Note: the PDK is modified. The flow below ran on IHP SG13G2 with a modified .lib file, in which the cells' delays, pin capacitances and power were randomly rescaled. The results are therefore not those of the original IHP SG13G2. The other PDK files (.lef, .gds, wire RC) are unchanged.

--- config.mk ---
export PLATFORM = ihp-sg13g2
export DESIGN_NAME = operand_fetch
export DESIGN_NICKNAME = d
export VERILOG_FILES = /design/src/rtl/cpu_pkg.sv /design/src/rtl/bypass_mux.sv /design/src/rtl/operand_fetch.sv
export SDC_FILE = /design/constraint.sdc
export NUM_CORES = 1
export LEC_CHECK = 0
export ABC_CLOCK_PERIOD_IN_PS = 2700
export BUFFER_PORTS_ARGS = -buffer_cell sg13g2_buf_2
export CELL_PAD_IN_SITES_DETAIL_PLACEMENT = 0
export CELL_PAD_IN_SITES_GLOBAL_PLACEMENT = 1
export CORE_ASPECT_RATIO = 0.8
export CORE_MARGIN = 35
export CORE_UTILIZATION = 39
export CTS_BUF_LIST = sg13g2_buf_4 sg13g2_buf_8 sg13g2_buf_16
export DETAILED_ROUTE_END_ITERATION = 8
export GPL_ROUTABILITY_DRIVEN = 0
export GPL_TIMING_DRIVEN = 0
export LIB_FILES = /design/modified/sg13g2_stdcell_typ_1p20V_25C.lib
export PLACE_DENSITY = 0.87
export RECOVER_POWER = 100
export SLEW_MARGIN = 10
export SYNTH_ARGS = -nofsm -noshare
export SYNTH_HDL_FRONTEND = slang
export SYNTH_HIERARCHICAL = 1
export SYNTH_SLANG_ARGS = --single-unit
--- constraint.sdc ---
create_clock -name CLK -period 2.7 [get_ports CLK]
set_input_delay 0.27 -clock CLK [delete_from_list [all_inputs] [get_ports CLK]]
set_output_delay 0.27 -clock CLK [all_outputs]
set_load 0.1 [all_outputs]
--- src/rtl/cpu_pkg.sv ---
// Core-wide constants shared by decode, register file, operand fetch and execute.
// Also holds the forwarding-match helper used by the operand bypass muxes.
package cpu_pkg;

    localparam int DATA_W = 32;
    localparam int ADDR_W = 5;
    localparam int OP_W   = 6;

    localparam logic [OP_W-1:0] OP_NOP  = 6'd0;
    localparam logic [OP_W-1:0] OP_ADD  = 6'd1;
    localparam logic [OP_W-1:0] OP_SUB  = 6'd2;
    localparam logic [OP_W-1:0] OP_AND  = 6'd3;
    localparam logic [OP_W-1:0] OP_OR   = 6'd4;
    localparam logic [OP_W-1:0] OP_LOAD = 6'd5;
    localparam logic [OP_W-1:0] OP_STOR = 6'd6;
    localparam logic [OP_W-1:0] OP_BR   = 6'd7;

    // True when a pending write targets the register being read.
    function automatic logic fwd_hit(input logic en,
                                     input logic [ADDR_W-1:0] wr_addr,
                                     input logic [ADDR_W-1:0] rd_addr);
        fwd_hit = en && (wr_addr == rd_addr);
    endfunction

endpackage

--- src/rtl/bypass_mux.sv ---
// Three-way priority operand select: live writeback, then one-edge-old
// writeback still invisible in the register file, then register file data.
module bypass_mux #(
    parameter int DATA_W = cpu_pkg::DATA_W,
    parameter int ADDR_W = cpu_pkg::ADDR_W
) (
    input  logic [ADDR_W-1:0] rs,
    input  logic              wb_en,
    input  logic [ADDR_W-1:0] wb_addr,
    input  logic [DATA_W-1:0] wb_data,
    input  logic              h_v,
    input  logic [ADDR_W-1:0] h_addr,
    input  logic [DATA_W-1:0] h_data,
    input  logic [DATA_W-1:0] q,
    output logic [DATA_W-1:0] operand
);
    import cpu_pkg::*;

    // Newest producer wins.
    always_comb begin
        operand = q;
        if (fwd_hit(wb_en, wb_addr, rs)) begin
            operand = wb_data;
        end else if (fwd_hit(h_v, h_addr, rs)) begin
            operand = h_data;
        end else begin
            operand = q;
        end
    end

endmodule

--- src/rtl/operand_fetch.sv ---
// Register-read stage: drives RF read ports, resolves both operands against
// in-flight writebacks and holds them in the ID/EX register under valid/ready.
module operand_fetch #(
    parameter int DATA_W = cpu_pkg::DATA_W,
    parameter int ADDR_W = cpu_pkg::ADDR_W,
    parameter int OP_W   = cpu_pkg::OP_W
) (
    input  logic              CLK,
    input  logic              RST_n,
    input  logic              flush,
    input  logic              in_valid,
    output logic              in_ready,
    input  logic [ADDR_W-1:0] in_rs1,
    input  logic [ADDR_W-1:0] in_rs2,
    input  logic [ADDR_W-1:0] in_rd,
    input  logic [OP_W-1:0]   in_op,
    input  logic [DATA_W-1:0] in_imm,
    output logic [ADDR_W-1:0] Ra,
    output logic [ADDR_W-1:0] Rb,
    output logic              RD_en,
    input  logic [DATA_W-1:0] Qa,
    input  logic [DATA_W-1:0] Qb,
    input  logic              wb_en,
    input  logic [ADDR_W-1:0] wb_addr,
    input  logic [DATA_W-1:0] wb_data,
    output logic              ex_valid,
    input  logic              ex_ready,
    output logic [DATA_W-1:0] ex_a,
    output logic [DATA_W-1:0] ex_b,
    output logic [ADDR_W-1:0] ex_rd,
    output logic [OP_W-1:0]   ex_op,
    output logic [DATA_W-1:0] ex_imm
);

    logic              h_v;
    logic [ADDR_W-1:0] h_addr;
    logic [DATA_W-1:0] h_data;
    logic [DATA_W-1:0] opnd_a;
    logic [DATA_W-1:0] opnd_b;
    logic              capture;

    assign Ra       = in_rs1;
    assign Rb       = in_rs2;
    assign RD_en    = in_valid;
    assign in_ready = !ex_valid || ex_ready;
    // RD_en gates capture, so undriven RF data is never latched.
    assign capture  = in_valid && in_ready && !flush;

    bypass_mux #(.DATA_W(DATA_W), .ADDR_W(ADDR_W)) u_byp_a (
        .rs      (in_rs1),
        .wb_en   (wb_en),
        .wb_addr (wb_addr),
        .wb_data (wb_data),
        .h_v     (h_v),
        .h_addr  (h_addr),
        .h_data  (h_data),
        .q       (Qa),
        .operand (opnd_a)
    );

    bypass_mux #(.DATA_W(DATA_W), .ADDR_W(ADDR_W)) u_byp_b (
        .rs      (in_rs2),
        .wb_en   (wb_en),
        .wb_addr (wb_addr),
        .wb_data (wb_data),
        .h_v     (h_v),
        .h_addr  (h_addr),
        .h_data  (h_data),
        .q       (Qb),
        .operand (opnd_b)
    );

    // History of the last writeback; the RF shows it only one edge later.
    // Writebacks are never flushed.
    always_ff @(posedge CLK or negedge RST_n) begin
        if (!RST_n) begin
            h_v    <= 1'b0;
            h_addr <= {ADDR_W{1'b0}};
            h_data <= {DATA_W{1'b0}};
        end else begin
            h_v    <= wb_en;
            h_addr <= wb_addr;
            h_data <= wb_data;
        end
    end

    // ID/EX pipeline register; flush overrides a stall.
    always_ff @(posedge CLK or negedge RST_n) begin
        if (!RST_n) begin
            ex_valid <= 1'b0;
            ex_a     <= {DATA_W{1'b0}};
            ex_b     <= {DATA_W{1'b0}};
            ex_rd    <= {ADDR_W{1'b0}};
            ex_op    <= {OP_W{1'b0}};
            ex_imm   <= {DATA_W{1'b0}};
        end else if (flush) begin
            ex_valid <= 1'b0;
        end else if (capture) begin
            ex_valid <= 1'b1;
            ex_a     <= opnd_a;
            ex_b     <= opnd_b;
            ex_rd    <= in_rd;
            ex_op    <= in_op;
            ex_imm   <= in_imm;
        end else if (ex_ready) begin
            ex_valid <= 1'b0;
        end
    end

endmodule

--- ihp-sg13g2_excerpts/config.mk ---
# Some lines of ihp-sg13g2/config.mk
# The design's config.mk overrides what is set with ?=.
export DONT_USE_CELLS += \
sg13g2_lgcp_1 \
sg13g2_sighold \
sg13g2_slgcp_1 \
sg13g2_dfrbp_2
export IO_PLACER_V ?= Metal2
export IO_PLACER_H ?= Metal3
export MIN_ROUTING_LAYER    ?= Metal2
export MAX_ROUTING_LAYER    ?= Metal5
--- ihp-sg13g2_excerpts/tech.lef ---
# Some lines of ihp-sg13g2/lef/sg13g2_tech.lef
LAYER Metal1
  TYPE ROUTING ;
  DIRECTION HORIZONTAL ;
  PITCH 0.42 ;
  WIDTH 0.16 ;
END Metal1
LAYER Metal2
  TYPE ROUTING ;
  DIRECTION VERTICAL ;
  PITCH 0.48 ;
  WIDTH 0.20 ;
END Metal2
LAYER Metal3
  TYPE ROUTING ;
  DIRECTION HORIZONTAL ;
  PITCH 0.42 ;
  WIDTH 0.20 ;
END Metal3
LAYER Metal4
  TYPE ROUTING ;
  DIRECTION VERTICAL ;
  PITCH 0.48 ;
  WIDTH 0.20 ;
END Metal4
LAYER Metal5
  TYPE ROUTING ;
  DIRECTION HORIZONTAL ;
  PITCH 0.42 ;
  WIDTH 0.20 ;
END Metal5
# Some lines of ihp-sg13g2/lef/sg13g2_stdcell.lef
SITE CoreSite
  CLASS CORE ;
  SIZE 0.48 BY 3.78 ;
END CoreSite
--- ihp-sg13g2_excerpts/setRC.tcl ---
# Some lines of ihp-sg13g2/setRC.tcl
# Resistance in kohm and capacitance in pF, per um of wire. Final timing uses extracted values instead.
set_layer_rc -layer Metal2 -resistance 2.53519E-03 -capacitance 1.69121E-04
set_layer_rc -layer Metal3 -resistance 1.54329E-03 -capacitance 1.82832E-04
set_layer_rc -layer Metal4 -resistance 6.31424E-04 -capacitance 1.66454E-04
set_layer_rc -layer Metal5 -resistance 6.84051E-04 -capacitance 8.57431E-05
set_wire_rc -signal -resistance 2.07259E-03 -capacitance 1.73072E-04
set_wire_rc -clock -resistance 2.48603E-03 -capacitance 1.44812E-04
--- ihp-sg13g2_excerpts/modified/cells.lib ---
/* modified .lib (not the original values) */
/* Excerpt of the modified library that the flow read. Cells: for some kinds of gate, the type with
   the most instances after synthesis of run 1. It also covers part of the worst setup path after
   layout of run 1. Delay tables are given for some arcs of that path, cut to the rows and columns
   near its slews and loads. Of an arc's conditions, only those that set its delay on the path are
   kept. The other tables are samples, cut to their first index points. Other cells, attributes and
   tables are omitted. */
/* /design/modified/sg13g2_stdcell_typ_1p20V_25C.lib (modified) */
library (sg13g2_stdcell_typ_1p20V_25C) {
  delay_model : table_lookup;
  capacitive_load_unit (1,pf);
  leakage_power_unit : "1pW";
  time_unit : "1ns";
  voltage_unit : "1V";
  nom_voltage : 1.2;
  power_lut_template (POWER_7x7ds1) {
    variable_1 : input_transition_time;
    variable_2 : total_output_net_capacitance;
  }
  lu_table_template (TIMING_DELAY_7x7ds1) {
    variable_1 : input_net_transition;
    variable_2 : total_output_net_capacitance;
  }
  power_lut_template (passive_POWER_7x1ds1) {
    variable_1 : input_transition_time;
  }
  cell (sg13g2_a22oi_1) {
    area : 10.8486;
    cell_leakage_power : 355.494;
    pin (Y) {
      direction : "output";
      function : "!((A1*A2)+(B1*B2))";
      max_capacitance : 0.3;
      timing () {
        related_pin : "A2";
        timing_sense : negative_unate;
        timing_type : combinational;
        when : "(A1 * B1)";
        cell_fall (TIMING_DELAY_7x7ds1) {
          index_1 ("0.0966, 0.174");
          index_2 ("0.001, 0.0234");
          values ( \
            "0.102928, 0.236696", \
            "0.129833, 0.279481" \
          );
        }
      }
      internal_power () {
        related_pin : "B2";
        rise_power (POWER_7x7ds1) {
          index_1 ("0.0186, 0.0966, 0.174");
          index_2 ("0.001, 0.0234");
          values ( \
            "0.00177469, 0.00194227", \
            "0.00159308, 0.0017872", \
            "0.00162902, 0.00177388" \
          );
        }
      }
    }
    pin (A1) {
      direction : "input";
      capacitance : 0.0026691;
    }
    pin (A2) {
      direction : "input";
      capacitance : 0.00266229;
    }
    pin (B1) {
      direction : "input";
      capacitance : 0.00261257;
    }
    pin (B2) {
      direction : "input";
      capacitance : 0.00259324;
    }
  }
  cell (sg13g2_and2_1) {
    area : 9.072;
    pin (X) {
      direction : "output";
      function : "(A*B)";
      max_capacitance : 0.3;
      timing () {
        related_pin : "A";
        timing_sense : positive_unate;
        timing_type : combinational;
        cell_rise (TIMING_DELAY_7x7ds1) {
          index_1 ("0.6408, 1.263, 2.5074");
          index_2 ("0.001, 0.0234, 0.039");
          values ( \
            "0.217666, 0.310544, 0.360571", \
            "0.279197, 0.387449, 0.437965", \
            "0.361438, 0.494976, 0.550066" \
          );
        }
      }
    }
    pin (A) {
      direction : "input";
      capacitance : 0.00172894;
    }
    pin (B) {
      direction : "input";
      capacitance : 0.00172456;
    }
  }
  cell (sg13g2_and3_1) {
    area : 12.7008;
    cell_leakage_power : 359.322;
    pin (X) {
      direction : "output";
      function : "(A*B*C)";
      max_capacitance : 0.3;
    }
    pin (A) {
      direction : "input";
      capacitance : 0.00172429;
    }
    pin (B) {
      direction : "input";
      capacitance : 0.0017098;
    }
    pin (C) {
      direction : "input";
      capacitance : 0.00171529;
    }
  }
  cell (sg13g2_buf_1) {
    area : 7.2576;
    cell_leakage_power : 248.213;
    pin (X) {
      direction : "output";
      function : "A";
      max_capacitance : 0.3;
      timing () {
        related_pin : "A";
        timing_sense : positive_unate;
        timing_type : combinational;
        cell_fall (TIMING_DELAY_7x7ds1) {
          index_1 ("0.0186, 0.0966, 0.174");
          index_2 ("0.001, 0.0234");
          values ( \
            "0.0437396, 0.0895495", \
            "0.0709495, 0.117973", \
            "0.0874994, 0.135675" \
          );
        }
      }
    }
    pin (A) {
      direction : "input";
      capacitance : 0.00190125;
    }
  }
  cell (sg13g2_dfrbpq_1) {
    area : 48.9888;
    cell_leakage_power : 1291.61;
    pin (Q) {
      direction : "output";
      function : "IQ";
      max_capacitance : 0.3;
      timing () {
        related_pin : "CLK";
        timing_sense : non_unate;
        timing_type : rising_edge;
        cell_rise (TIMING_DELAY_7x7ds1) {
          index_1 ("0.0186, 0.0966");
          index_2 ("0.001, 0.0234");
          values ( \
            "0.17038, 0.241496", \
            "0.211332, 0.283075" \
          );
        }
      }
    }
    pin (CLK) {
      direction : "input";
      capacitance : 0.00213265;
      internal_power () {
        rise_power (passive_POWER_7x1ds1) {
          index_1 ("0.0186, 0.0966, 0.174");
          values ( \
            "0.00751182, 0.00724914, 0.00726709" \
          );
        }
      }
    }
    pin (D) {
      direction : "input";
      capacitance : 0.00109311;
    }
    pin (RESET_B) {
      direction : "input";
      capacitance : 0.00391673;
    }
    ff (IQ,IQN) {
      clear : "RESET_B'";
      clocked_on : "CLK";
      next_state : "D";
    }
  }
  cell (sg13g2_inv_1) {
    area : 5.4432;
    cell_leakage_power : 90.7246;
    pin (Y) {
      direction : "output";
      function : "!(A)";
      max_capacitance : 0.3;
      timing () {
        related_pin : "A";
        timing_sense : negative_unate;
        timing_type : combinational;
        cell_rise (TIMING_DELAY_7x7ds1) {
          index_1 ("0.0186, 0.0966, 0.174");
          index_2 ("0.001, 0.0234");
          values ( \
            "0.0224155, 0.0925376", \
            "0.0434184, 0.138843", \
            "0.0539106, 0.175523" \
          );
        }
      }
    }
    pin (A) {
      direction : "input";
      capacitance : 0.00283878;
    }
  }
  cell (sg13g2_mux2_1) {
    area : 18.144;
    cell_leakage_power : 418.776;
    pin (X) {
      direction : "output";
      function : "(!S*A0)+(S*A1)";
      max_capacitance : 0.3;
      timing () {
        related_pin : "A1";
        timing_sense : positive_unate;
        timing_type : combinational;
        cell_fall (TIMING_DELAY_7x7ds1) {
          index_1 ("0.0186, 0.0966, 0.174");
          index_2 ("0.001, 0.0234");
          values ( \
            "0.134821, 0.238758", \
            "0.178858, 0.284167", \
            "0.212252, 0.320515" \
          );
        }
      }
      internal_power () {
        related_pin : "S";
        rise_power (POWER_7x7ds1) {
          index_1 ("0.0186, 0.0966, 0.174");
          index_2 ("0.001, 0.0234, 0.039");
          values ( \
            "0.00816909, 0.00851163, 0.00853638", \
            "0.00808689, 0.00841206, 0.00846462", \
            "0.00805881, 0.00832026, 0.0083757" \
          );
        }
      }
    }
    pin (A0) {
      direction : "input";
      capacitance : 0.00280836;
    }
    pin (A1) {
      direction : "input";
      capacitance : 0.00291346;
    }
    pin (S) {
      direction : "input";
      capacitance : 0.00510081;
    }
  }
  cell (sg13g2_nand4_1) {
    area : 10.8864;
    cell_leakage_power : 168.492;
    pin (Y) {
      direction : "output";
      function : "!(A*B*C*D)";
      max_capacitance : 0.3;
      timing () {
        related_pin : "A";
        timing_sense : negative_unate;
        timing_type : combinational;
        cell_rise (TIMING_DELAY_7x7ds1) {
          index_1 ("0.0186, 0.0966");
          index_2 ("0.001, 0.0234");
          values ( \
            "0.0305249, 0.101643", \
            "0.0588283, 0.150078" \
          );
        }
      }
    }
    pin (A) {
      direction : "input";
      capacitance : 0.0024978;
    }
    pin (B) {
      direction : "input";
      capacitance : 0.002619;
    }
    pin (C) {
      direction : "input";
      capacitance : 0.00263529;
    }
    pin (D) {
      direction : "input";
      capacitance : 0.00260943;
    }
  }
  cell (sg13g2_nor4_2) {
    area : 21.7728;
    cell_leakage_power : 289.326;
    pin (Y) {
      direction : "output";
      function : "!(A+B+C+D)";
      max_capacitance : 0.6;
      timing () {
        related_pin : "B";
        timing_sense : negative_unate;
        timing_type : combinational;
        cell_rise (TIMING_DELAY_7x7ds1) {
          index_1 ("0.0186, 0.0966");
          index_2 ("0.0468, 0.078");
          values ( \
            "0.60231, 0.893842", \
            "0.644495, 0.93661" \
          );
        }
      }
    }
    pin (A) {
      direction : "input";
      capacitance : 0.00558611;
    }
    pin (B) {
      direction : "input";
      capacitance : 0.00554565;
    }
    pin (C) {
      direction : "input";
      capacitance : 0.0055019;
    }
    pin (D) {
      direction : "input";
      capacitance : 0.00536795;
    }
  }
  cell (sg13g2_o21ai_1) {
    area : 9.072;
    cell_leakage_power : 301.403;
    pin (Y) {
      direction : "output";
      function : "!((A1+A2)*B1)";
      max_capacitance : 0.3;
      timing () {
        related_pin : "A1";
        timing_sense : negative_unate;
        timing_type : combinational;
        cell_rise (TIMING_DELAY_7x7ds1) {
          index_1 ("0.0186, 0.0966, 0.174");
          index_2 ("0.001, 0.0234");
          values ( \
            "0.10561, 0.353331", \
            "0.15065, 0.404531", \
            "0.179937, 0.448349" \
          );
        }
      }
    }
    pin (A1) {
      direction : "input";
      capacitance : 0.00273096;
    }
    pin (A2) {
      direction : "input";
      capacitance : 0.00270589;
    }
    pin (B1) {
      direction : "input";
      capacitance : 0.0025998;
    }
  }
  cell (sg13g2_xnor2_1) {
    area : 14.5152;
    cell_leakage_power : 455.755;
    pin (Y) {
      direction : "output";
      function : "!(A^B)";
      max_capacitance : 0.3;
    }
    pin (A) {
      direction : "input";
      capacitance : 0.00432878;
    }
    pin (B) {
      direction : "input";
      capacitance : 0.003918;
    }
  }
  cell (sg13g2_xor2_1) {
    area : 14.5152;
    pin (X) {
      direction : "output";
      function : "(A^B)";
      max_capacitance : 0.3;
      timing () {
        related_pin : "A";
        timing_sense : positive_unate;
        timing_type : combinational;
        when : "!B";
        cell_fall (TIMING_DELAY_7x7ds1) {
          index_1 ("0.0186, 0.0966, 0.174");
          index_2 ("0.001, 0.0234");
          values ( \
            "0.0859038, 0.146206", \
            "0.11425, 0.175546", \
            "0.133303, 0.196297" \
          );
        }
      }
    }
    pin (A) {
      direction : "input";
      capacitance : 0.00442386;
    }
    pin (B) {
      direction : "input";
      capacitance : 0.00395442;
    }
  }
}
Results with the modified .lib:
* Yosys cells after proc, flatten, opt, wreduce, memory -nomap -nowiden *
Index checks and enable logic that the tools add are counted.

storage, ports and cells
  register bits = 146
  bits of input ports = 160
  output and inout bits = 120
  word-level logic and storage cells = 32

cells by class
  eq/ne operators = 4
  muxes and demuxes = 7
  bitwise gates (word level) = 1
  reduce and logical (&&, ||, !) cells = 11

operators with widths
  operator             number
  $mux W32             4
  $eq A5 B5 Y1         4
  $logic_and A1 B1 Y1  6
  $mux W1              3
  $reduce_bool A3 Y1   1
  $logic_not A1 Y1     2
  $reduce_and A2 Y1    1
  $logic_or A1 B1 Y1   1
  $not A1 Y1           1

* Longest topological paths before layout *
Gate-level depths: netlist of run 1.

  depth in word-level cells = 6
  mapped depth = 8
  mapped depth without buffers = 5

* Hierarchy *
Netlist of run 1, hierarchy kept.

modules (own cells, without submodules)
  module         instances  cells an instance  area each (um^2)  sequential area each (um^2)
  operand_fetch  1          281                9603.6            7152.4
  bypass_mux     2          204                2122.2            0.0

* Worst setup path after synthesis of run 1 *
Ideal clock, no wire load.

  path kind = register to register
  from = register ex_valid
  to = register ex_a[10]
  setup time = 0.136 ns
  arrival time = 1.569 ns
  data required time = 2.564 ns
  path slack = 0.995 ns
  cell stages (with the launch flop) = 7
  path buffers = 3
  period minus slack after synthesis = 1.705 ns
  path through = dfrbpq_1 nand2b_2 and2_1 buf_8 buf_16 buf_16 mux2_1

between the ends
  longest elaborated chain between the ends = 5

RTL lines
  item                               RTL line              text
  start: declaration                 operand_fetch.sv:26   output logic ex_valid,
  start signal: assignment           operand_fetch.sv:90   ex_valid <= 1'b0;
  start signal: assignment           operand_fetch.sv:97   ex_valid <= 1'b0;
  start signal: assignment           operand_fetch.sv:99   ex_valid <= 1'b1;
  $logic_not A1 Y1                   operand_fetch.sv:45   assign in_ready = !ex_valid || ex_ready;
  $logic_or A1 B1 Y1                 operand_fetch.sv:45
  net in_ready                       operand_fetch.sv:12   output logic in_ready,
  $logic_and A1 B1 Y1 (2 in series)  operand_fetch.sv:47   assign capture = in_valid && in_ready && !flush;
  $reduce_and A2 Y1 (no line)        n/a
  end signal: assignment             operand_fetch.sv:91   ex_a <= {DATA_W{1'b0}};
  end signal: assignment             operand_fetch.sv:100  ex_a <= opnd_a;
  end: declaration                   operand_fetch.sv:28   output logic [DATA_W-1:0] ex_a,

The timed path passes the listed nets, and every way through them passes these cells.
A chain may end at the register's enable or synchronous reset.

* Worst setup path in the final report of run 1 *
  from = input wb_addr[4]
  to = register ex_a[10]

between the ends
  longest elaborated chain between the ends = 3

RTL lines
  item                 RTL line             text
  start: declaration   operand_fetch.sv:24  input logic [ADDR_W-1:0] wb_addr,
  $eq A5 B5 Y1         cpu_pkg.sv:22        fwd_hit = en && (wr_addr == rd_addr);
  $logic_and A1 B1 Y1  cpu_pkg.sv:22
  $mux W32             bypass_mux.sv:22     if (fwd_hit(wb_en, wb_addr, rs)) begin
  net opnd_a[10]       operand_fetch.sv:38  logic [DATA_W-1:0] opnd_a;

The timed path passes the listed nets, and every way through them passes these cells.

* The excerpt's cells in the synthesized netlist of run 1 *
cells by type
  cell type                     number  total area (um^2)
  dfrbpq_1                      146     7152.4
  a22oi_1                       128     1388.6
  mux2_1                        100     1814.4
  inv_1                         65      353.8
  and3_1                        64      812.9
  o21ai_1                       64      580.6
  buf_1                         53      384.7
  xnor2_1                       12      174.2
  xor2_1                        8       116.1
  and2_1                        5       45.4
  nor4_2                        2       43.5
  nand4_1                       2       21.8
  types not in the excerpt (9)  40      959.8
  all cells                     689     13848.1

* Cell delays on the worst setup path of the routed design of run 1 *
Extracted parasitics: loads include the wires, and delays are computed at the effective capacitance, not at the whole load.

start of the path
  path kind = input to register
  arrival at the input port = 0.2700 ns

arcs
  cell type  arc      transitions   wire delay to the input (ns)  slew at the input (ns)  load (pF)  cell delay (ns)
  buf_1      A to X   fall to fall  0.0001                        0.0002                  0.0136     0.0630
  xor2_1     A to X   fall to fall  0.0001                        0.0417                  0.0087     0.1151
  nor4_2     B to Y   fall to rise  0.0001                        0.0689                  0.0536     0.6918
  and2_1     A to X   rise to rise  0.0018                        0.7728                  0.0024     0.2369
  buf_1      A to X   rise to rise  0.0000                        0.0555                  0.0619     0.1978
  buf_1      A to X   rise to rise  0.0005                        0.2125                  0.0226     0.1459
  buf_1      A to X   rise to rise  0.0003                        0.0836                  0.0447     0.1681
  a22oi_1    A2 to Y  rise to fall  0.0001                        0.1551                  0.0051     0.1500
  mux2_1     A1 to X  fall to fall  0.0000                        0.1052                  0.0022     0.1883

end of the path
  arrival time = 2.2298 ns
  data required time = 2.8362 ns
  path slack = 0.6064 ns

Results with the modified .lib:
==> run metrics, run 1 <==
run status=finished with violations; violated checks=fanout limit; crit path kind=input port to flop; commonest non-fill, non-tap cell in the layout=buf_1; achievable clock frequency=between 0.4 and 0.5 GHz; Cells after DPL=1,055; register clock-pin slew on the reported worst setup and hold paths=20 ps; # diodes=0; Max Buffers Root-to-Sink=3; Starting Density=0.405; vias=6,916; worst rel slew slack=0.692; Core Util, Final=0.529; die area=between 0.06 and 0.07 mm2; largest net degree at the start of global routing=17; number of unique standard cell types used by synthesis=21; post-route insts no fill=approximately 1,100; Hold Path Depth=1; average size of a mapped cell=20.1 um2; final instance area=0.0181 mm2; Seq/Total Area, Yosys=0.516; initial antenna violation count=0; worst slew pin tran=773 ps; Setup TNS=0 ps; Register-to-Register Setup Slack=870 ps; Tap Cells=0; postcts setup bufs=0; hold_buf cts=0; clock root buffer master=buf_8; DP HPWL=37,500 um; placed cell areas=0.0170 mm2; Lkg Pwr=1750 nW; Netlist Area Pre-Place=0.0139 mm2; number of global-route vias before repair=around 7,400; worst path buffer plus inverter count=4; Critical-path top delay cell=nor4_2; RSZ-0062 raised after global routing=false; core area=0.0342 mm2; Rows=43; CP Launch Type=input port; syn_nets=between 800 and 900; Final Slew Violations=0; CTS Buf Count=49; pins over their fanout limit=1; DRC=0; final setup fails=0; Hold Violations, Final=0; wire per inst=40.2 um; CTS tree=done; number of synthesized register bits=146; Main synth FF type=dfrbpq_1; largest stage delay on the critical path=690 ps; CP max FO=8; Critical Path RT=2840 ps; Crit. End Element=flop; fin crit share=0.775; Max rail drop VDD=3700 uV; number of cells on the worst reg-to-reg path=7; first-pass GRT wire length=~62,000 um; Arr. time, crit path=2230 ps; synth top area cells=dfrbpq_1 (52%), mux2_1 (13%), a22oi_1 (10%), and3_1 (5.9%), o21ai_1 (4.2%); Final nets=roughly 1,300; post-synth top area cell=dfrbpq_1; most frequent CP cell=buf_1; Ys Warns=5; io pins=280; IO buf count=279; routed vias/inst=6.19; Clock Sinks=146; crit path time final=2090 ps; crit-path cells=buf_1 -> xor2_1 -> nor4_2 -> and2_1 -> buf_1 -> buf_1 -> buf_1 -> a22oi_1 -> mux2_1; critical path's top delay family=simple AND/OR/NAND/NOR gates; FF-to-FF Start=h_addr[4]; Clock Latency Late Sink=roughly 280 ps; first-pass iteration count of the detailed router=5; share of layout cells above drive strength 1=0.173; Hold Path Origin=wb_data[8]; Synth Instances=a little under 700; top-area cell type share of the netlist area=0.516; most frequent cells in the layout=buf_1 (311), dfrbpq_1 (146), a22oi_1 (128); die height=239 um; Final Skew=about 13 ps; Iter 0 DRT Violations=341; CTS resizes=0; synthesis-to-finish area growth=30.5%; Total GRT Usage=0.0857; worst r2r dst=ex_b[13]; maxcap violations=0; Hold Crit Class=input port to flop; Worst Hold Endpoint=h_data[8]; overall routed net length=45,000 um; pwr/cell area=332 mW/mm2; Antenna Nets Post-Route=0; total gr overflow=0; die width=281 um; CTS H-tree lvls=5
==> cell families (layout without fill, tap and decap cells) <==
family / Yosys count / in the layout / synth area share
flops: 146 / 146 / 0.516
compound gates: 193 / 193 / 0.143
xor+xnor: 20 / 20 / 0.0210
simple gates: 79 / 79 / 0.0715
mux: 107 / 107 / 0.141
buf+inv: 144 / 573 / 0.107
==> worst max-delay path by stage <==
stage / cells past startpoint / end / from / slack [ps]
after global routing: 9 / ex_a[10] / wb_addr[4] / 510
after floorplan: 6 / ex_a[10] / ex_valid / 990
after detailed placement: 8 / ex_a[0] / wb_addr[4] / 490
final: 9 / ex_a[10] / wb_addr[4] / 610
after global placement: 7 / ex_a[0] / wb_addr[1] / 640
after CTS: 8 / ex_a[0] / wb_addr[4] / 780
==> flip-flops by register name, summed over array words and instances (netlist names) <==
name,cells
h_v,1
ex_op,6
h_addr,5
ex_imm,32
ex_valid,1
ex_b,32
ex_rd,5
ex_a,32
h_data,32
==> report_power, final <==
group	internal, mW	switching, mW	total (mW)
Combinational	0.329	1.42	1.75
Sequential	2.23	0.0946	2.32
Clock	1.23	0.696	1.93
==> through the flow <==
step,power (mW),setup WS (ps),hold WS [ps]
floorplan,3.68,995,305
global placement,4.11,639,328
detailed placement,4.16,491,334
CTS,6.09,780,63.3
global route,6.23,507,40.7
finish,6.00,606,86.0
==> routing by layer <==
layer | share of wire | up-vias | track usage | routed length [um]
Metal1 | - | 3467 | - | -
Metal2 | 0.47 | 3256 | 0.185 | 21200
Metal3 | 0.50 | 180 | 0.157 | 22500
Metal4 | 0.022 | 13 | 0.000314 | 982
Metal5 | 0.0072 | - | 0.00171 | 322
==> synth_stat cells, types with 2 or more instances <==
cell type / count
xor2_1: 8
mux2_1: 100
nor4_2: 2
nand4_1: 2
xnor2_1: 12
nand2_1: 2
and4_1: 2
o21ai_1: 64
a22oi_1: 128
buf_16: 10
dfrbpq_1: 146
and3_1: 64
and2_1: 5
inv_1: 65
buf_8: 10
buf_1: 53
buf_2: 6
mux2_2: 7
==> cell type report <==
cell class | instances | area [um2]
buffer | 79 | 896
clock buffer | 49 | 1500
clock inverter | 14 | 76.2
fill | 1950 | 16100
inverter | 65 | 354
multi-input combinational | 399 | 5220
sequential | 146 | 7150
timing repair buffer | 366 | 2870
Note: power is estimated with default switching activity, not from simulation.
==> run 2: changes to the inputs <==
--- a/config.mk
+++ b/config.mk
@@ -5,7 +5,7 @@
 export SDC_FILE = /design/constraint.sdc
 export NUM_CORES = 1
 export LEC_CHECK = 0
-export ABC_CLOCK_PERIOD_IN_PS = 2700
+export ABC_CLOCK_PERIOD_IN_PS = 2170
 export BUFFER_PORTS_ARGS = -buffer_cell sg13g2_buf_2
 export CELL_PAD_IN_SITES_DETAIL_PLACEMENT = 0
 export CELL_PAD_IN_SITES_GLOBAL_PLACEMENT = 1
==> constraint.sdc (replaced) <==
create_clock -name CLK -period 2.17 [get_ports CLK]
set_input_delay 0.217 -clock CLK [delete_from_list [all_inputs] [get_ports CLK]]
set_output_delay 0.217 -clock CLK [all_outputs]
set_load 0.1 [all_outputs]
Results with the modified .lib:
==> run 2 against run 1 <==
Compared with the run above: register-to-register slack lost 540 ps; worst hold slack lost 51 ps; critical path depth shrank 1; die area is the same; routed wire length grew 0.48%; the run still ends with fanout limit unresolved; combinational power grew 25%; final area grew 0.50%; largest power group unchanged; setup slack lost 280 ps; critical path type unchanged; core utilization grew 0.27 points.
==> run metrics, run 2 (synthesized netlist as in run 1, its figures left out) <==
Clock Sinks=between 100 and 150; routed vias/inst=6.20; largest net degree at the start of global routing=17; final setup fails=0; dpl ws=13.7 ps; Max rail drop VDD=4600 uV; CTS resizes=0; vias=6,986; run status=finished with violations; postcts setup bufs=0; Total GRT Usage=0.0857; wl on Metal2=21,200 um; crit path time final=1850 ps; Max Buffers Root-to-Sink=3; die width=281 um; synthesis-to-finish area growth=31.1%; core area=0.0342 mm2; hold_buf cts=0; CP Launch Type=input port; DRC=0; IO buf count=279; WL Metal3=22,600 um; overall routed net length=45,200 um; Hold Crit Class=input port to flop; RSZ-0062 raised after global routing=false; CTS tree=done; commonest non-fill, non-tap cell in the layout=buf_1; wire per inst=40.1 um; DP HPWL=37,500 um; Iter 0 DRT Violations=347; # diodes=0; pins over their fanout limit=1; Clock Latency Late Sink=approximately 290 ps; total gr overflow=0; CTS Buf Count=49; Antenna Nets Post-Route=0; initial antenna violation count=0; Final Slew Violations=0; pwr/cell area=411 mW/mm2; share of layout cells above drive strength 1=0.170; Final Skew=13.9 ps; Lkg Pwr=1750 nW; Final nets=approximately 1,300; worst rel slew slack=0.727; Starting Density=0.405; most frequent cells in the layout=buf_1 (312), dfrbpq_1 (146), a22oi_1 (128); die area=0.0670 mm2; violated checks=fanout limit; CTS H-tree lvls=5; CP max FO=8; number of global-route vias before repair=7,447; overall power=7.47 mW; Setup TNS=0 ps; worst slew pin tran=685 ps; crit path kind=input port to flop; clock root buffer master=buf_8; io pins=280; fin crit share=0.851; Critical Path RT=2310 ps; register clock-pin slew on the reported worst setup and hold paths=20 ps; Hold Violations, Final=0; achievable clock frequency=about 0.54 GHz; maxcap violations=0; Arr. time, crit path=1980 ps; fillers=1,937; first-pass iteration count of the detailed router=5; die height=around 240 um; Tap Cells=0; Rows=43; final critical-path setup slack=between 300 and 400 ps; Metal4 WL=1050 um; first-pass GRT wire length=62,300 um; Crit. End Element=flop
-- run 2: cell types whose count changed in the layout (fill, tap and decap cells not counted) --
cell / previous run / this run
dlygate4sd3_1: 0 / 8
buf_16: 23 / 21
buf_2: 124 / 122
buf_8: 36 / 38
buf_1: 311 / 312
dlygate4sd2_1: 0 / 1
-- run 2: critical path, cell delays in order --
cell and delay (ps):
buf_1 60, xor2_1 120, nor4_2 630, buf_1 190, buf_1 150, a22oi_1 160
a22oi_1 250, mux2_1 210
-- run 2: cell type report --
cell class	instances	area, um2	share of cell area
Multi-Input combinational cell	399	5220	0.287
Buffer	79	856	0.0471
Clock buffer	49	1500	0.0828
Sequential cell	146	7150	0.394
Inverter	65	354	0.0195
Timing Repair Buffer	374	3000	0.165
Clock inverter	14	76.2	0.00419
-- run 2: power breakdown --
| group | internal (mW) | switching, mW |
|---|---|---|
| clock network | 1.53 | 0.865 |
| logic | 0.410 | 1.77 |
| registers | 2.77 | 0.118 |
-- run 2: final timing paths --
kind	end	slack [ps]	start	cells after the start
worst max-delay path	ex_a[0]	320	wb_addr[4]	8
worst min-delay path	h_v	30	wb_en	1
worst max register to register	ex_a[29]	330	ex_valid	8
worst min register to register	ex_valid	330	ex_valid	2
max in group asynchronous	ex_imm[18]	1360	RST_n	5
min in group asynchronous	ex_b[31]	350	RST_n	2
-- run 2: per-layer routing --
layer	GRT usage	up-vias	share of wire
Metal1	-	3485	-
Metal2	0.185	3304	0.47
Metal3	0.157	185	0.50
Metal4	0.000314	12	0.023
Metal5	0.00171	-	0.0075
-- run 2: through the flow --
step / instance area (um2) / instances / hold WS (ps) / util
floorplan: 13900 / 689 / 252 / -
global route: 18200 / 1126 / 20.5 / 0.532
detailed placement: 17000 / 1055 / 314 / 0.498
CTS: 18600 / 1118 / 10.3 / 0.544
global placement: 16400 / 968 / 311 / 0.479
finish: 18200 / 1126 / 35.0 / 0.532
==> run 3: changes to the inputs <==
--- a/config.mk
+++ b/config.mk
@@ -11,13 +11,13 @@
 export CELL_PAD_IN_SITES_GLOBAL_PLACEMENT = 1
 export CORE_ASPECT_RATIO = 0.8
 export CORE_MARGIN = 35
-export CORE_UTILIZATION = 39
+export CORE_UTILIZATION = 28
 export CTS_BUF_LIST = sg13g2_buf_4 sg13g2_buf_8 sg13g2_buf_16
 export DETAILED_ROUTE_END_ITERATION = 8
 export GPL_ROUTABILITY_DRIVEN = 0
 export GPL_TIMING_DRIVEN = 0
 export LIB_FILES = /design/modified/sg13g2_stdcell_typ_1p20V_25C.lib
-export PLACE_DENSITY = 0.87
+export PLACE_DENSITY = 0.68
 export RECOVER_POWER = 100
 export SLEW_MARGIN = 10
 export SYNTH_ARGS = -nofsm -noshare
Results with the modified .lib:
==> run 3 against run 2 <==
Compared with the run above: the flow still finishes with violations (fanout limit); worst hold slack lost 1.2 ps; die area grew 28%; via count shrank 1.6%; clock-buffer cell count unchanged; cell count up 0.18%; non-clock buffer count increased by 2; critical path depth shrank 1; critical path type is now flop to flop; largest cell class unchanged.
==> run metrics, run 3 (synthesized netlist as in run 1, its figures left out) <==
first-pass iteration count of the detailed router=4; Tap Cells=0; Rows=51; run status=finished with violations; initial antenna violation count=0; Final nets=1,276; CTS tree=done; Setup TNS=0 ps; CTS H-tree lvls=5; Hold Violations, Final=0; achievable clock frequency=0.499 GHz; overall routed net length=48,600 um; total gr overflow=0; die height=269 um; RSZ-0062 raised after global routing=false; hold_buf cts=7; final setup fails=0; crit-path cells=xnor2_1 -> nand2_1 -> buf_1 -> buf_1 -> o21ai_1 -> a22oi_1 -> mux2_1; largest net degree at the start of global routing=17; die width=319 um; share of layout cells above drive strength 1=0.173; worst slew pin tran=885 ps; CP startpoint=h_addr[4]; number of global-route vias before repair=7,619; DRC=0; routed vias/inst=6.10; FF-to-FF Start=h_addr[4]; largest stage delay on the critical path=approximately 440 ps; Core Util, Final=0.381; pwr/cell area=412 mW/mm2; postcts setup bufs=0; first-pass GRT wire length=66,500 um; commonest non-fill, non-tap cell in the layout=buf_1; crit path kind=flop to flop; wire per inst=43.1 um; critical path's top delay family=simple AND/OR/NAND/NOR gates; core area=0.0479 mm2; worst path buffer plus inverter count=2; wl on Metal2=around 22,000 um; die area=0.0857 mm2; Clock Sinks=146; Iter 0 DRT Violations=296; synthesis-to-finish area growth=31.8%; Hold Path Origin=wb_en; CTS Buf Count=49; Max Buffers Root-to-Sink=3; worst rel slew slack=0.647; overall power=7.51 mW; Metal4 WL=531 um; IO buf count=279; WL Metal3=25,600 um; Antenna Nets Post-Route=0; vias=6,877; io pins=280; most frequent cells in the layout=buf_1 (309), dfrbpq_1 (146), a22oi_1 (128); CP Launch Type=flop; Lkg Pwr=2860 nW; CTS resizes=0; Clock Latency Late Sink=280 ps; most frequent CP cell=buf_1; Critical Path RT=around 2300 ps; Hold Crit Class=input port to flop; Critical-path top delay cell=nand2_1; Final Skew=4.71 ps; Max rail drop VDD=5300 uV; Arr. time, crit path=2140 ps; DP HPWL=40,800 um; CP max FO=8; violated checks=fanout limit; register clock-pin slew on the reported worst setup and hold paths=20 ps; Starting Density=0.289; Total GRT Usage=0.0723; final instance area=0.0183 mm2; # diodes=0; Final Slew Violations=0; Crit. End Element=flop; clock root buffer master=buf_8; pins over their fanout limit=1; placed cell areas=0.0170 mm2; crit path time final=2000 ps; fin crit share=0.923; maxcap violations=0
==> run 3: stage by stage <==
| stage | hold WS [ps] | cells | worst slack, ps |
|---|---|---|---|
| after floorplan | 252 | 689 | 465 |
| after global placement | 311 | 968 | 99.6 |
| after detailed placement | 312 | 1056 | -28.3 |
| after CTS | 13.5 | 1126 | 207 |
| after global routing | 5.76 | 1128 | 19.2 |
| final | 33.7 | 1128 | 168 |
==> run 3: where the power goes <==
group,total (mW),switching [mW],internal [mW]
Combinational,2.20,1.79,0.414
Sequential,2.89,0.121,2.77
Clock,2.42,0.881,1.54
Total,7.51,2.79,4.72
==> run 3: path summary, 6_finish.rpt <==
path	endpoint	slack (ps)	cells after the start
max	ex_a[10]	170	7
min	h_v	30	1
max reg2reg	ex_a[10]	170	7
min reg2reg	ex_valid	360	2
max in group asynchronous	ex_b[30]	1070	7
min in group asynchronous	h_data[26]	380	3
==> run 3: cell type report <==
class | instances | area, um2
clock buffer | 49 | 1500
clock inverter | 14 | 76.2
timing repair buffer | 376 | 3030
inverter | 65 | 354
sequential | 146 | 7150
fill | 3043 | 29700
multi-input combinational | 399 | 5220
buffer | 79 | 920
==> run 3: routing by layer <==
metal / global-route usage / up-vias / part of all wire
Metal1: - / 3482 / -
Metal2: 0.149 / 3304 / 0.46
Metal3: 0.141 / 91 / 0.53
Metal4: 0 / 0 / 0.011
Metal5: 0 / - / 0
